`src/rtl/c2c_sup_pkg.sv`:
```
// Shared state encoding and width helpers for the chip-to-chip link supervisor.
package c2c_sup_pkg;

  typedef enum logic [2:0] {
    ST_HOLD    = 3'd0,
    ST_RELEASE = 3'd1,
    ST_WAIT_UP = 3'd2,
    ST_UP      = 3'd3,
    ST_FAIL    = 3'd4
  } sup_state_e;

  localparam int RETRAIN_CNT_W = 8;

  // Bits needed for a counter that runs 0 .. n-1 (at least one bit).
  function automatic int cnt_width(input int unsigned n);
    return (n <= 2) ? 1 : $clog2(n);
  endfunction

  function automatic int max_int(input int a, input int b);
    return (a > b) ? a : b;
  endfunction

endpackage

```
`src/rtl/c2c_sat_counter.sv`:
```
// Saturating up-counter with a synchronous clear that wins over increment.
module c2c_sat_counter #(
  parameter int WIDTH = 8
) (
  input  logic             clk,
  input  logic             rst_n,
  input  logic             inc,
  input  logic             clr,
  output logic [WIDTH-1:0] count
);

  logic [WIDTH-1:0] count_q;
  logic [WIDTH-1:0] count_d;

  always_comb begin
    count_d = count_q;
    if (clr) begin
      count_d = '0;
    end else if (inc && (count_q != '1)) begin
      count_d = count_q + 1'b1;
    end
  end

  always_ff @(posedge clk or negedge rst_n) begin
    if (!rst_n) begin
      count_q <= '0;
    end else begin
      count_q <= count_d;
    end
  end

  assign count = count_q;

endmodule

```
`src/rtl/c2c_link_supervisor.sv`:
```
// Aurora C2C link supervisor: reset sequencing, channel-up wait with bounded
// retries, glitch-filtered loss detection, error counters and status LEDs.
module c2c_link_supervisor
  import c2c_sup_pkg::*;
#(
  parameter int NUM_LANES     = 2,
  parameter int NUM_LEDS      = 4,
  parameter int HOLD_CYCLES   = 128,
  parameter int UP_TIMEOUT    = 1000000,
  parameter int LOSS_FILTER   = 4,
  parameter int MAX_RETRIES   = 0,
  parameter int HEARTBEAT_DIV = 25000000,
  parameter int ERR_CNT_W     = 16
) (
  input  logic                     aclk,
  input  logic                     aresetn,
  input  logic [NUM_LANES-1:0]     lane_up,
  input  logic                     channel_up,
  input  logic                     soft_err,
  input  logic                     hard_err,
  input  logic                     sw_retrain,
  input  logic                     clr_cnt,
  output logic                     pma_init,
  output logic                     reset_pb,
  output logic                     link_ok,
  output logic [2:0]               state,
  output logic [RETRAIN_CNT_W-1:0] retrain_cnt,
  output logic [ERR_CNT_W-1:0]     soft_err_cnt,
  output logic [ERR_CNT_W-1:0]     hard_err_cnt,
  output logic [NUM_LEDS-1:0]      led_out
);

  localparam int TIMER_W = max_int(cnt_width(HOLD_CYCLES), cnt_width(UP_TIMEOUT));
  localparam int HB_W    = cnt_width(HEARTBEAT_DIV);
  localparam int LOSS_W  = cnt_width(LOSS_FILTER);
  localparam int RETRY_W = cnt_width(MAX_RETRIES + 1);

  localparam logic [TIMER_W-1:0] HOLD_LAST    = TIMER_W'(HOLD_CYCLES - 1);
  localparam logic [TIMER_W-1:0] TIMEOUT_LAST = TIMER_W'(UP_TIMEOUT - 1);
  localparam logic [HB_W-1:0]    HB_LAST      = HB_W'(HEARTBEAT_DIV - 1);
  localparam logic [LOSS_W-1:0]  LOSS_LAST    = LOSS_W'(LOSS_FILTER - 1);
  localparam logic [RETRY_W-1:0] RETRY_MAX    = RETRY_W'(MAX_RETRIES);

  sup_state_e          state_q, state_d;
  logic [TIMER_W-1:0]  timer_q, timer_d;
  logic [LOSS_W-1:0]   loss_q, loss_d;
  logic [RETRY_W-1:0]  retry_q, retry_d;
  logic [RETRY_W-1:0]  retry_inc;
  logic [HB_W-1:0]     hb_cnt_q, hb_cnt_d;
  logic                hb_q, hb_d;
  logic                pma_init_q, pma_init_d;
  logic                reset_pb_q, reset_pb_d;
  logic                link_ok_q, link_ok_d;
  logic                sticky_q, sticky_d;
  logic [NUM_LEDS-1:0] led_q, led_d;

  logic all_up;
  logic enter_hold;
  logic err_window;

  assign all_up     = channel_up & (&lane_up);
  assign err_window = (state_q == ST_WAIT_UP) || (state_q == ST_UP);

  always_comb begin
    state_d   = state_q;
    timer_d   = timer_q + 1'b1;
    loss_d    = '0;
    retry_d   = retry_q;
    retry_inc = (&retry_q) ? retry_q : retry_q + 1'b1;

    unique case (state_q)
      ST_HOLD: begin
        if (timer_q == HOLD_LAST) state_d = ST_RELEASE;
      end
      ST_RELEASE: begin
        if (timer_q == HOLD_LAST) state_d = ST_WAIT_UP;
      end
      ST_WAIT_UP: begin
        if (all_up) begin
          state_d = ST_UP;
          retry_d = '0;
        end else if (timer_q == TIMEOUT_LAST) begin
          retry_d = retry_inc;
          state_d = ((MAX_RETRIES != 0) && (retry_inc == RETRY_MAX)) ? ST_FAIL : ST_HOLD;
        end
      end
      ST_UP: begin
        timer_d = '0;
        // hard_err bypasses the filter; both firing together is one HOLD entry.
        if (hard_err) begin
          state_d = ST_HOLD;
        end else if (!all_up) begin
          if (loss_q == LOSS_LAST) state_d = ST_HOLD;
          else                     loss_d  = loss_q + 1'b1;
        end
      end
      ST_FAIL: begin
        timer_d = '0;
      end
      default: begin
        state_d = ST_HOLD;
      end
    endcase

    if (sw_retrain) begin
      state_d = ST_HOLD;
      retry_d = '0;
      timer_d = '0;
    end

    if (state_d != state_q) timer_d = '0;
  end

  assign enter_hold = (state_d == ST_HOLD) && (state_q != ST_HOLD);

  always_comb begin
    hb_cnt_d   = (hb_cnt_q == HB_LAST) ? '0 : hb_cnt_q + 1'b1;
    hb_d       = hb_q ^ (hb_cnt_q == HB_LAST);
    pma_init_d = (state_d == ST_HOLD) || (state_d == ST_FAIL);
    reset_pb_d = (state_d != ST_WAIT_UP) && (state_d != ST_UP);
    link_ok_d  = (state_d == ST_UP);
    sticky_d   = clr_cnt ? 1'b0 : (sticky_q | hard_err);

    led_d    = '0;
    led_d[0] = hb_d;
    led_d[1] = link_ok_d;
    led_d[2] = (state_d == ST_UP) ? 1'b0 : ((state_d == ST_FAIL) ? 1'b1 : hb_d);
    led_d[3] = sticky_d;
    // The modulo keeps the lane index in range even for unused LED slots.
    for (int i = 4; i < NUM_LEDS; i++) begin
      led_d[i] = ((i - 4) < NUM_LANES) ? lane_up[(i - 4) % NUM_LANES] : 1'b0;
    end
  end

  always_ff @(posedge aclk or negedge aresetn) begin
    if (!aresetn) begin
      state_q    <= ST_HOLD;
      timer_q    <= '0;
      loss_q     <= '0;
      retry_q    <= '0;
      hb_cnt_q   <= '0;
      hb_q       <= 1'b0;
      pma_init_q <= 1'b1;
      reset_pb_q <= 1'b1;
      link_ok_q  <= 1'b0;
      sticky_q   <= 1'b0;
      led_q      <= '0;
    end else begin
      state_q    <= state_d;
      timer_q    <= timer_d;
      loss_q     <= loss_d;
      retry_q    <= retry_d;
      hb_cnt_q   <= hb_cnt_d;
      hb_q       <= hb_d;
      pma_init_q <= pma_init_d;
      reset_pb_q <= reset_pb_d;
      link_ok_q  <= link_ok_d;
      sticky_q   <= sticky_d;
      led_q      <= led_d;
    end
  end

  c2c_sat_counter #(.WIDTH(ERR_CNT_W)) u_soft_cnt (
    .clk   (aclk),
    .rst_n (aresetn),
    .inc   (soft_err & err_window),
    .clr   (clr_cnt),
    .count (soft_err_cnt)
  );

  c2c_sat_counter #(.WIDTH(ERR_CNT_W)) u_hard_cnt (
    .clk   (aclk),
    .rst_n (aresetn),
    .inc   (hard_err & err_window),
    .clr   (clr_cnt),
    .count (hard_err_cnt)
  );

  c2c_sat_counter #(.WIDTH(RETRAIN_CNT_W)) u_retrain_cnt (
    .clk   (aclk),
    .rst_n (aresetn),
    .inc   (enter_hold),
    .clr   (1'b0),
    .count (retrain_cnt)
  );

  assign state    = state_q;
  assign pma_init = pma_init_q;
  assign reset_pb = reset_pb_q;
  assign link_ok  = link_ok_q;
  assign led_out  = led_q;

endmodule
```
`config.mk`:
```
export PLATFORM = asap7
export DESIGN_NAME = c2c_link_supervisor
export DESIGN_NICKNAME = d
export VERILOG_FILES = /design/src/rtl/c2c_sup_pkg.sv /design/src/rtl/c2c_sat_counter.sv /design/src/rtl/c2c_link_supervisor.sv
export SDC_FILE = /design/constraint.sdc
export NUM_CORES = 1
export LEC_CHECK = 0
export BUFFER_PORTS_ARGS = -buffer_cell BUFx2_ASAP7_75t_R
export CAP_MARGIN = 40
export CORE_MARGIN = 1
export CORE_UTILIZATION = 54
export CORNER = TC
export CTS_CLUSTER_DIAMETER = 40
export DETAILED_ROUTE_END_ITERATION = 16
export PLACE_DENSITY = 0.78
export SYNTH_ARGS = -nofsm -noshare
export SYNTH_HDL_FRONTEND = slang
export SYNTH_HIERARCHICAL = 1
export SYNTH_MINIMUM_KEEP_SIZE = 0
export SYNTH_SLANG_ARGS = --single-unit
```
`constraint.sdc`:
```
# times in ps, capacitances in fF
create_clock -name aclk -period 310 [get_ports aclk]
set_input_delay 46.5 -clock aclk [delete_from_list [all_inputs] [get_ports aclk]]
set_output_delay 46.5 -clock aclk [all_outputs]
set_load 5 [all_outputs]
```
# After elaboration in Yosys (flattened, before gate mapping)
# Index checks and enable logic that the tools add are counted.
[classes]
bitwise = 5
reduce_logical = 14
mux = 24
eq_ne = 16
n_addsub = 6
[ops]
columns = ["cell", "count"]
rows = [
  ["16-bit two-way mux", 4],
  ["20-bit two-way mux", 3],
  ["16-bit by 1-bit adder with 16-bit output (second input constant)", 2],
  ["16-bit inequality test (second input constant)", 2],
  ["25-bit by 1-bit adder with 25-bit output (second input constant)", 1],
  ["25-bit == test (second input constant)", 1],
  ["25-bit two-way mux", 1],
  ["3-bit two-way mux", 8],
  ["20-bit by 1-bit adder with 20-bit output (second input constant)", 1],
  ["20-bit == test (second input constant)", 1],
  ["20-bit by 7-bit == test with 1-bit output (second input constant)", 1],
  ["3-bit one-hot mux with 5 select lines", 1],
  ["3-bit by 2-bit == test with 1-bit output (second input constant)", 3],
  ["8-bit by 1-bit adder with 8-bit output (second input constant)", 1],
  ["2-bit two-way mux", 4],
  ["8-bit inequality test (second input constant)", 1],
  ["3-bit == test (second input constant)", 2],
  ["3-bit zero test", 2],
  ["3-bit by 2-bit inequality test with 1-bit output (second input constant)", 2],
  ["1-bit logical AND", 5],
  ["2-bit nonzero test", 2],
  ["1-bit bitwise AND", 3],
  ["3-bit by 1-bit == test with 1-bit output (second input constant)", 1],
  ["1-bit two-way mux", 3],
  ["other kinds (9)", 10],
]
[totals]
inputBits = 9
regBits = 99

# Longest topological paths before layout
# Gate-level depths: netlist of run 1.
[logic_depth]
word_depth = 9
depth_mapped = 10
mapped_depth_nobuf = 9

# Cells and area by module
# The synthesis of run 1 kept the hierarchy.
[by_module_without_submodules]
columns = ["module", "seq_area_each_um2", "cells_per_inst", "area_per_inst_um2", "instances"]
rows = [
  ["c2c_link_supervisor", 21.228, 289, 45.023, 1],
  ["c2c_sat_counter at u_hard_cnt ...", 6.065, 93, 12.641, 2],
  ["c2c_sat_counter at u_retrain_cnt", 3.033, 47, 6.663, 1],
]

# Least setup slack after synthesis of run 1
# No wires, ideal clock.
[synth_timing]
path_type = "reg-to-reg"
from = "register timer_q[0]"
to = "register u_retrain_cnt.count_q[1], in the netlist u_retrain_cnt/count[1]"
t_arrival_ps = 337.2
required_ps = 291.4
setup_ps = 18.6
n_path_buf = 1
path_stages_with_launch = 10
period_less_slack_ps = 355.8
slack_ps = -45.8
path_cell_list = "DFFASRHQNx1 -> OR3x1 -> BUFx3 -> OR3x1 -> OA33x2 -> AO31x2 -> AND3x1 -> OA211x2 -> OR3x1 -> INVx2"
[synth_between]
elab_chain_cells = 8
word_cells_on_any_way = 11
[synth_lines]
columns = ["item", "line_no", "rtl"]
rows = [
  ["start: declaration", "c2c_link_supervisor.sv:45", "logic [TIMER_W-1:0] timer_q, timer_d;"],
  ["start signal: assignment", "c2c_link_supervisor.sv:150", "timer_q <= timer_d;"],
  ["20-bit == test", "c2c_link_supervisor.sv:82", "end else if (timer_q == TIMEOUT_LAST) begin"],
  ["3-bit two-way mux", "c2c_link_supervisor.sv:82", ""],
  ["3-bit two-way mux", "c2c_link_supervisor.sv:79", "if (all_up) begin"],
  ["3-bit one-hot mux with 5 select lines (*)", "c2c_link_supervisor.sv:71", "unique case (state_q)"],
  ["3-bit two-way mux (*)", "c2c_link_supervisor.sv:105", "if (sw_retrain) begin"],
  ["3-bit zero test (*)", "c2c_link_supervisor.sv:114", "assign enter_hold = (state_d == ST_HOLD) && (state_q != ST_HOLD);"],
  ["1-bit logical AND (*)", "c2c_link_supervisor.sv:114", ""],
  ["net enter_hold", "c2c_link_supervisor.sv:58", "logic enter_hold;"],
  ["1-bit logical AND (*)", "c2c_sat_counter.sv:19", "end else if (inc && (count_q != '1)) begin"],
  ["end signal: assignment", "c2c_sat_counter.sv:28", "count_q <= count_d;"],
  ["end: declaration", "c2c_sat_counter.sv:12", "logic [WIDTH-1:0] count_q;"],
]
# Mark *: on every way through the listed nets, which the timed path passes. The rest lies on a longest branch.
# A chain may end at the register's enable or synchronous reset.

# Final worst setup path of run 1
[layout_timing]
from = "register timer_q[5]"
to = "register u_retrain_cnt.count_q[1], in the netlist u_retrain_cnt/count[1]"
# Same word-level chain as after synthesis.

==> flow_summary.ini, run 1 <==
[run]
maxCapViolCount = 0

[timing]
setup_ws_ps = -20.6
setup_viol = 7
slew_headroom_pct = 54.0
skew_ps = 4.29
tightest_slew_ps = 147
finalCritPeriodShare_pct = 107
slew_viol_final = 0
rsz0062_at_grt = true
period_needed_ps = 331
fin_setup_tns_ps = -69.0
hold_violations = 0
clock.fmax_ghz = 3.02

[die]
io_pins = 59
dieHeight_um = 13.9
initial_core_util_pct = 55.8
core.rowCount = 43
die_x_um = 13.9
die_area_um2 = 194
core_area_um2 = 138

[setup_path]
crit_required_ps = 360
arrival_ps = 380
cp_cell_sequence = OR4x1 > OR3x1 > OA33x2 > AO31x2 > AND3x4 > OA211x2 > OR3x1 > INVx2
start_kind = flop
cp-end-kind = flop
rrSetupSlack_ps = -21
cp_max_fo = 6
cpMostUsedCell = OR3x1
crit_slowest_cell = DFFASRHQNx1
worst-setup-path-type = reg -> reg
slowest_delay_ps = 67

[logic_synthesis]
netlist_area_um2 = 77.0
synth_cells = 522
netlist.area_leader.share_pct = 47.3
synth_area_leaders = DFFASRHQNx1 (47%), OR3x1 (5.0%), OR4x1 (4.0%)
synth_comb_area_leader = simple AND/OR/NAND/NOR gates
synthAdderAreaFrac_pct = 0
yosys_warnings = 35
synth_area_per_cell_um2 = 0.147
async_flop_share_pct = 100
synth-compound-area-share_pct = 12.4
synthXorXnorAreaFrac_pct = 6.16
synth-seq-cells = 96
synth_cell_type_count = 38
post-synth-top-area-cell = DFFASRHQNx1
yosysSeqAreaShare_pct = 47.3
synth_flop_cell = DFFASRHQNx1
synth-simple-area-share_pct = 27.9

[placed_design]
hpwlAfterDp_um = 1080
dp_slack_ps = -25.8
portBuffers = 58
place.gp.congestion = 0.583

[drt]
wl_m2_um = 493
route.m3.wl_um = 766
drt-wirelength-per-cell_um = 1.69
routed_wl_um = 1430
wl_m4_um = 114
firstDrtPassIters = 3
drc_errors = 0
viasPerCell = 6.77
antenna_left = 0
dr.first_iter.drc_count = 102
vias = 5717

[cts]
cts-root-buf = BUFx4
cts_sinks = 96
cts.path.max_buffers = 2
cts.clk_slew.worst_paths_ps = 28
htreeDepth = 3
clkLatencyLatePin_ps = 66
cts_buffers = 9
cts_tree = done

[pwr]
leakage_nw = 81.9
p_comb_share_pct = 7.4
ir_drop_uv = 2680
intPower_w = 0.000312
clkPwrFrac_pct = 48.0
swShare_pct = 32.4
p_sw_w = 0.000149
p_seq_share_pct = 44.7
power_density_mw_per_mm2 = 4800

[cells_and_area]
fin_nets = 763
drive_gt1_share_pct = 34.0
fillers = 708
antenna_cells = 0
final_cell_mix = DFFASRHQNx1 (96), TIEHIx1 (96), BUFx3 (82)
syn_to_final_growth_pct = 24.7

[global_route]
grt_max_degree = 44
grt_pass1_vias = 5350
grt_pass1_wl_um = 2370
gr-total-overflow = 0
track_usage_pct = 9.21

[min_path]
hold_path.class = in -> reg

[outcome]
violations = negative setup slack
outcome = complete, but fails checks
per-stage QoR:
stage                     util, %  power, W  cells  hold WS, ps  cell area, um^2
final                        69.6  0.000461    845         7.30             96.0
after CTS                    69.5  0.000463    844         4.20             95.9
after global placement       67.6  0.000246    818         57.8             93.2
after detailed placement     67.6  0.000246    818         58.3             93.2
after global routing         69.6  0.000478    845         2.38             96.0
after floorplan                 -  0.000232    618         19.8             81.3
cell families after synthesis:
| family | Yosys count |
|---|---|
| buffers and inverters | 86 |
| AND/OR/NAND/NOR | 227 |
| other | 5 |
| XOR/XNOR | 29 |
| AO/OA/AOI/OAI | 79 |
| flip-flops | 96 |
metal layers:
layer / up-vias / global-route usage (%) / share of wire, %
M7: - / 0 / 0
M6: 0 / 0 / 0
M5: 0 / 3.40 / 3.6
M4: 67 / 2.05 / 8.0
M3: 343 / 19.9 / 54
M2: 3159 / 19.5 / 35
M1: 2148 / - / -
critical path, delay by kind of cell (launching register included):
family / cells / cell delay (ps)
buffers and inverters: 1 / 8
DFF: 1 / 67
and+or+nand+nor: 4 / 136
AOI/OAI and AO/OA: 3 / 101
power groups by stage:
stage | Clock [W] | Sequential, W | Combinational (W)
after detailed placement | 0 | 0.000213 | 0.0000328
after global routing | 0.000235 | 0.000206 | 0.0000364
after floorplan | 0 | 0.000214 | 0.0000180
final | 0.000221 | 0.000206 | 0.0000339
after global placement | 0 | 0.000213 | 0.0000324
after CTS | 0.000224 | 0.000206 | 0.0000334
worst paths after layout:
check                      startpoint                      to  cells past startpoint
max                        timer_q[5]  u_retrain_cnt/count[1]                      8
min                          hard_err              led_out[3]                      3
max reg2reg                timer_q[5]  u_retrain_cnt/count[1]                      8
min reg2reg                led_out[3]              led_out[3]                      1
max in group asynchronous     aresetn             hb_cnt_q[3]                      3
min in group asynchronous     aresetn            hb_cnt_q[16]                      2
layout make-up:
type                            count  area (um^2)  share of cell area (%)
Tie cell                          101         4.42                    4.60
Sequential cell                    96         36.4                    37.9
Clock inverter                      3        0.262                   0.273
Clock buffer                       13         1.57                    1.64
Timing Repair Buffer              144         11.9                    12.4
Tap cell                           86         2.51                    2.61
Multi-Input combinational cell    335         35.9                    37.4
Inverter                           67         2.99                    3.11
flip-flops by register name, indices dropped and copies added (netlist names):
| name | cells |
|---|---|
| reset_pb | 1 |
| loss_q | 2 |
| led_out | 4 |
| state | 3 |
| timer_q | 20 |
| pma_init | 1 |
| u_soft_cnt/count | 16 |
| u_retrain_cnt/count | 8 |
| u_hard_cnt/count | 16 |
| hb_cnt_q | 25 |
cell usage after synthesis, types with 2 or more instances:
library cell / count
AND2x2: 20
AND3x1: 34
AND3x2: 3
AND4x1: 12
AND5x1: 4
AO21x1: 13
AO31x2: 3
AOI211x1: 6
AOI21x1: 9
BUFx2: 10
BUFx3: 7
BUFx6f: 2
DFFASRHQNx1: 96
INVx1: 65
INVx2: 2
NAND2x1: 30
NAND3x1: 2
NOR2x1: 17
NOR3x1: 2
OA211x2: 9
OA21x2: 10
OAI21x1: 25
OR2x2: 15
OR3x1: 44
OR3x2: 2
OR4x1: 30
OR4x2: 3
OR5x1: 8
TIEHIx1: 4
XNOR2x1: 6
XNOR2x2: 7
XOR2x2: 16
timing repair:
action                                 4_1_cts  5_1_grt
pin swaps                                   13        5
setup buffers                                8        1
endpoints found under the hold margin       22        0
hold buffers                                 2        0
gates resized for setup                      0        2
setup endpoints to repair                   15       16
(Power assumes the default switching activity.)
==> run 2: changes to the inputs <==
--- a/config.mk
+++ b/config.mk
@@ -13,6 +13,7 @@
 export CTS_CLUSTER_DIAMETER = 40
 export DETAILED_ROUTE_END_ITERATION = 16
 export PLACE_DENSITY = 0.78
+export REMOVE_ABC_BUFFERS = 1
 export SYNTH_ARGS = -nofsm -noshare
 export SYNTH_HDL_FRONTEND = slang
 export SYNTH_HIERARCHICAL = 1
==> flow_summary.ini, run 2 (same netlist as run 1, synthesis figures left out) <==
[setup_path]
crit_required_ps = 360
cp-end-kind = flop
reg2reg_depth = 8
cp_cell_sequence = OR4x1 > OR3x1 > OA33x2 > AO31x2 > AND3x4 > OA211x2 > OR3x1 > INVx2
arrival_ps = 383
crit_slowest_cell = DFFASRHQNx1
worst-setup-path-type = reg -> reg
start_kind = flop
cp_max_fo = 6
slowest_delay_ps = 68
rr_endpoint = u_retrain_cnt/count[1]
reg2reg_from = timer_q[4]
cpMostUsedCell = OR3x1
rrSetupSlack_ps = -24

[timing]
slew_viol_final = 0
clock.fmax_ghz = 3.00
skew_ps = 4.85
hold_violations = 0
finalCritPeriodShare_pct = 108
fin_setup_tns_ps = -120
slew_headroom_pct = 55.3
period_needed_ps = 334
setup_ws_ps = -23.8
setup_viol = 9
tightest_slew_ps = 143
rsz0062_at_grt = true

[global_route]
track_usage_pct = 9.22
grt_pass1_wl_um = 2390
grt_max_degree = 45
grt_pass1_vias = 5316
gr-total-overflow = 0

[min_path]
hold_path.class = in -> reg
min_to = led_out[3]
min_delay_path_depth = 3
min_from = hard_err

[cts]
clkLatencyLatePin_ps = 67
cts_buffers = 9
cts-root-buf = BUFx4
cts.clk_slew.worst_paths_ps = 27
cts_tree = done
cts_sinks = 96
htreeDepth = 3
cts.path.max_buffers = 2

[placed_design]
dpl_cell_area_um2 = 93.3
hpwlAfterDp_um = 1080
place.gp.congestion = 0.549
portBuffers = 58

[drt]
drt-wirelength-per-cell_um = 1.68
dr.first_iter.drc_count = 98
antenna_left = 0
viasPerCell = 6.68
routed_wl_um = 1420
drc_errors = 0
firstDrtPassIters = 3
vias = 5637

[die]
die_x_um = 13.9
dieHeight_um = 13.9
io_pins = 59
initial_core_util_pct = 55.8
core_area_um2 = 138
die_area_um2 = 194
core.rowCount = 43

[cells_and_area]
syn_to_final_growth_pct = 24.9
drive_gt1_share_pct = 34.2
fillers = 730
postLayoutCellArea_um2 = 96.2
antenna_cells = 0
regMostFlops = hb_cnt_q
final_cell_mix = DFFASRHQNx1 (96), TIEHIx1 (96), BUFx3 (79)
fin_nets = 762
fin_util_pct = 69.7
largest_register_ffs = 25
reg_top3 = hb_cnt_q (25), timer_q (20)

[run]
maxCapViolCount = 0

[pwr]
power_density_mw_per_mm2 = 4730
ir_drop_uv = 2570
leakage_nw = 82.3

[outcome]
outcome = complete, but fails checks
violations = negative setup slack
run 2: changes by cell type in the layout (fill, tap and decap cells not counted), sizes merged:
cell,previous run,this run
BUF,157,155
INV,70,71
run 2: cell type report:
class | instances | area, um^2 | share of cell area [%]
sequential | 96 | 36.4 | 37.8
tie | 101 | 4.42 | 4.59
clock buffer | 12 | 1.47 | 1.53
tap | 86 | 2.51 | 2.61
multi-input combinational | 335 | 36.1 | 37.6
inverter | 67 | 2.99 | 3.11
clock inverter | 4 | 0.306 | 0.318
timing repair buffer | 143 | 11.9 | 12.4
run 2: report_power, final:
part,switching [W],internal (W)
sequential,0.000000927,0.000205
clock,0.000123,0.0000929
combinational,0.0000251,0.00000811
total,0.000149,0.000306
run 2: how the worst max path moves through the flow:
stage | startpoint | to | slack (ps) | cells past startpoint
after floorplan | state[0] | u_retrain_cnt/count[5] | -68 | 8
after global placement | timer_q[3] | u_retrain_cnt/count[3] | -30 | 8
after detailed placement | timer_q[3] | u_retrain_cnt/count[3] | -37 | 8
after CTS | timer_q[4] | u_retrain_cnt/count[1] | -21 | 8
after global routing | timer_q[4] | u_retrain_cnt/count[1] | -31 | 8
final | timer_q[4] | u_retrain_cnt/count[1] | -24 | 8
run 2: through the flow:
stage               hold WS, ps  setup WS, ps  total power (W)  cells
floorplan                  19.8         -67.9         0.000230    599
global placement           57.8         -30.1         0.000245    821
detailed placement         57.5         -37.4         0.000246    821
CTS                        8.09         -20.7         0.000457    842
global route               6.90         -30.7         0.000471    844
finish                     10.4         -23.8         0.000455    844
run 2: layer usage:
layer | routed length, um | vias to the layer above | share of wire, % | GRT usage [%]
M7 | 0 | - | 0 | 0
M3 | 732 | 318 | 52 | 19.0
M4 | 122 | 43 | 8.6 | 2.32
M6 | 0 | 0 | 0 | 0
M1 | - | 2148 | - | -
M5 | 34 | 0 | 2.4 | 2.55
M2 | 530 | 3128 | 37 | 21.2
run 2: timing repair:
item	in CTS	in global routing
setup buffers	3	2
endpoints found under the hold margin	29	0
pin swaps	16	12
gates resized for setup	2	6
gates cloned	0	0
setup endpoints to repair	11	21
hold buffers	2	0
run 2: worst max-delay path, delay by kind of cell (launching register included):
family / cells / cell delay [ps]
and+or+nand+nor: 4 / 137
buffers and inverters: 1 / 8
DFF: 1 / 68
AOI/OAI and AO/OA: 3 / 102
==> run 3: changes to the inputs <==
--- a/config.mk
+++ b/config.mk
@@ -5,14 +5,15 @@
 export SDC_FILE = /design/constraint.sdc
 export NUM_CORES = 1
 export LEC_CHECK = 0
+export ABC_AREA = 1
 export BUFFER_PORTS_ARGS = -buffer_cell BUFx2_ASAP7_75t_R
 export CAP_MARGIN = 40
 export CORE_MARGIN = 1
-export CORE_UTILIZATION = 54
+export CORE_UTILIZATION = 60
 export CORNER = TC
 export CTS_CLUSTER_DIAMETER = 40
 export DETAILED_ROUTE_END_ITERATION = 16
-export PLACE_DENSITY = 0.78
+export PLACE_DENSITY = 0.82
 export REMOVE_ABC_BUFFERS = 1
 export SYNTH_ARGS = -nofsm -noshare
 export SYNTH_HDL_FRONTEND = slang
==> constraint.sdc (replaced) <==
# times in ps, capacitances in fF
create_clock -name aclk -period 334 [get_ports aclk]
set_input_delay 50.1 -clock aclk [delete_from_list [all_inputs] [get_ports aclk]]
set_output_delay 50.1 -clock aclk [all_outputs]
set_load 5 [all_outputs]
==> flow_summary.ini, run 3 <==
[outcome]
outcome = complete, no violations

[setup_path]
cp_top_family = simple AND/OR/NAND/NOR gates
crit_slowest_cell = DFFASRHQNx1
crit_required_ps = 383
start_kind = flop
critical_path_buf_inv_count = 2
cp_cell_sequence = NAND2x1 > NOR2x1 > NAND2x1 > NOR2x1 > NAND2x2 > AOI21x1 > AOI21x1 > BUFx3 > NAND2x1 > AOI21x1 > NAND2x2 > BUFx10 > NOR2x2
worst-setup-path-type = reg -> reg
slowest_delay_ps = 80
reg2reg_depth = 13
cp-end-kind = flop
cp_max_fo = 10
arrival_ps = 375
reg2reg_from = timer_q[14]
rrSetupSlack_ps = 8
rr_endpoint = timer_q[11]

[placed_design]
place.gp.congestion = 0.574
hpwlAfterDp_um = 1280
portBuffers = 58
dpl_cell_area_um2 = 109

[cells_and_area]
drive_gt1_share_pct = 28.9
postLayoutCellArea_um2 = 112
antenna_cells = 0
reg_top3 = hb_cnt_q (25), timer_q (20)
final_cell_mix = INVx1 (96), DFFASRHQNx1 (96), TIEHIx1 (96)
regMostFlops = hb_cnt_q
fin_nets = 904
syn_to_final_growth_pct = 15.2
fillers = 787
largest_register_ffs = 25

[pwr]
leakage_nw = 85.5
p_comb_share_pct = 17.3
clkPwrFrac_pct = 38.1
ir_drop_uv = 2010
intPower_w = 0.000312
swShare_pct = 37.4
p_seq_share_pct = 44.6
p_sw_w = 0.000187
power_density_mw_per_mm2 = 4460

[global_route]
grt_pass1_vias = 6296
track_usage_pct = 9.79
grt_max_degree = 43
gr-total-overflow = 0
grt_pass1_wl_um = 2790

[run]
maxCapViolCount = 0

[timing]
skew_ps = 5.07
clock.fmax_ghz = 3.07
hold_violations = 0
setup_viol = 0
finalCritPeriodShare_pct = 97.6
tightest_slew_ps = 137
rsz0062_at_grt = true
slew_viol_final = 0
period_needed_ps = 326
slew_headroom_pct = 57.1
fin_setup_tns_ps = 0

[logic_synthesis]
yosys_warnings = 35
synth-seq-cells = 96
netlist.area_leader.share_pct = 37.4
synth_area_leaders = DFFASRHQNx1 (37%), NOR2x1 (7.6%), NAND2x1 (7.2%)
synth_most_common_cell = INVx1
netlist_area_um2 = 97.2
synth_common_cells = INVx1 (98), DFFASRHQNx1 (96), NOR2x1 (84)
synth_cells = 705
async_flop_share_pct = 100
synth_flop_cell = DFFASRHQNx1
post-synth-top-area-cell = DFFASRHQNx1
yosysSeqAreaShare_pct = 37.4
synth_area_per_cell_um2 = 0.138
synth_cell_type_count = 39

[cts]
htreeDepth = 3
cts-root-buf = BUFx4
cts_buffers = 9
cts.path.max_buffers = 2
clkLatencyLatePin_ps = 67
cts_tree = done
cts.clk_slew.worst_paths_ps = 29
cts_sinks = 96

[min_path]
min_delay_path_depth = 3
min_to = led_out[3]
hold_path.class = in -> reg
min_from = hard_err

[die]
initial_core_util_pct = 61.7
dieHeight_um = 14.7
core_area_um2 = 158
die_area_um2 = 217
core.rowCount = 46
io_pins = 59
die_x_um = 14.7

[drt]
viasPerCell = 6.51
routed_wl_um = 1650
vias = 6457
dr.first_iter.drc_count = 134
antenna_left = 0
drc_errors = 0
firstDrtPassIters = 5
drt-wirelength-per-cell_um = 1.66
-- run 3: area by class of cell --
cell class / instances / area, um^2 / area share [%]
clock inverter: 4 / 0.335 / 0.300
clock buffer: 12 / 1.27 / 1.13
sequential: 96 / 36.4 / 32.5
tie: 97 / 4.24 / 3.79
timing repair buffer: 104 / 8.60 / 7.68
tap: 92 / 2.68 / 2.40
inverter: 110 / 5.12 / 4.57
multi-input combinational: 477 / 53.3 / 47.6
-- run 3: per-stage QoR --
step                      worst slack, ps  util (%)  hold WS (ps)  cells  power [W]
final                                8.10      71.0          9.61    992   0.000499
after global routing                -1.38      71.0          4.96    992   0.000517
after CTS                            3.35      70.6          7.92    988   0.000500
after detailed placement           0.0156      69.5          52.8    970   0.000316
after global placement               7.84      69.5          52.4    970   0.000314
after floorplan                     -33.7         -          23.4    780   0.000289
-- run 3: timing repair --
| item | 4_1_cts | 5_1_grt |
|---|---|---|
| gates resized for setup | 1 | 5 |
| endpoints found under the setup margin | 4 | 23 |
| setup buffers | 1 | 4 |
| hold buffers | 1 | 0 |
| endpoints found under the hold margin | 17 | 0 |
| pin swaps | 0 | 9 |
| cloned | 0 | 0 |
-- run 3: logic make-up (layout without fill, tap and decap cells) --
kind of cell | Yosys count | after routing | synth area share, %
other | 5 | 97 | 0.225
buffers and inverters | 127 | 230 | 7.73
xor gates and xnor gates | 26 | 26 | 4.32
AOI/OAI and AO/OA | 113 | 113 | 13.4
and+or+nand+nor | 338 | 338 | 36.9
DFF | 96 | 96 | 37.4
-- run 3: power by group through the flow --
stage          clock [W]  combinational (W)  sequential, W
2_1_floorplan          0          0.0000598       0.000229
3_3_place_gp           0          0.0000848       0.000230
3_5_place_dp           0          0.0000857       0.000230
4_1_cts         0.000192          0.0000861       0.000223
5_1_grt         0.000202          0.0000913       0.000223
6_report        0.000190          0.0000865       0.000223
-- run 3: worst max-delay path by stage --
stage / start / slack (ps) / to / cells after the start
global placement: timer_q[15] / 8 / u_retrain_cnt/count[1] / 12
CTS: timer_q[0] / 3 / timer_q[17] / 10
detailed placement: timer_q[11] / 0.02 / u_retrain_cnt/count[3] / 12
floorplan: state[1] / -34 / timer_q[0] / 9
global route: timer_q[14] / -1 / timer_q[15] / 13
finish: timer_q[14] / 8 / timer_q[11] / 13
-- run 3: routing by layer --
layer / track usage, % / wire length, um / vias to the layer above
M1: - / - / 2493
M2: 20.7 / 586 / 3608
M3: 22.0 / 909 / 305
M4: 1.95 / 112 / 51
M5: 2.70 / 41 / 0
M6: 0 / 0 / 0
M7: 0 / 0 / -
-- run 3: worst min-delay path, delay by kind of cell --
| family | cells | cell delay (ps) |
|---|---|---|
| buffers and inverters | 2 | 33 |
| AO/OA/AOI/OAI | 1 | 11 |
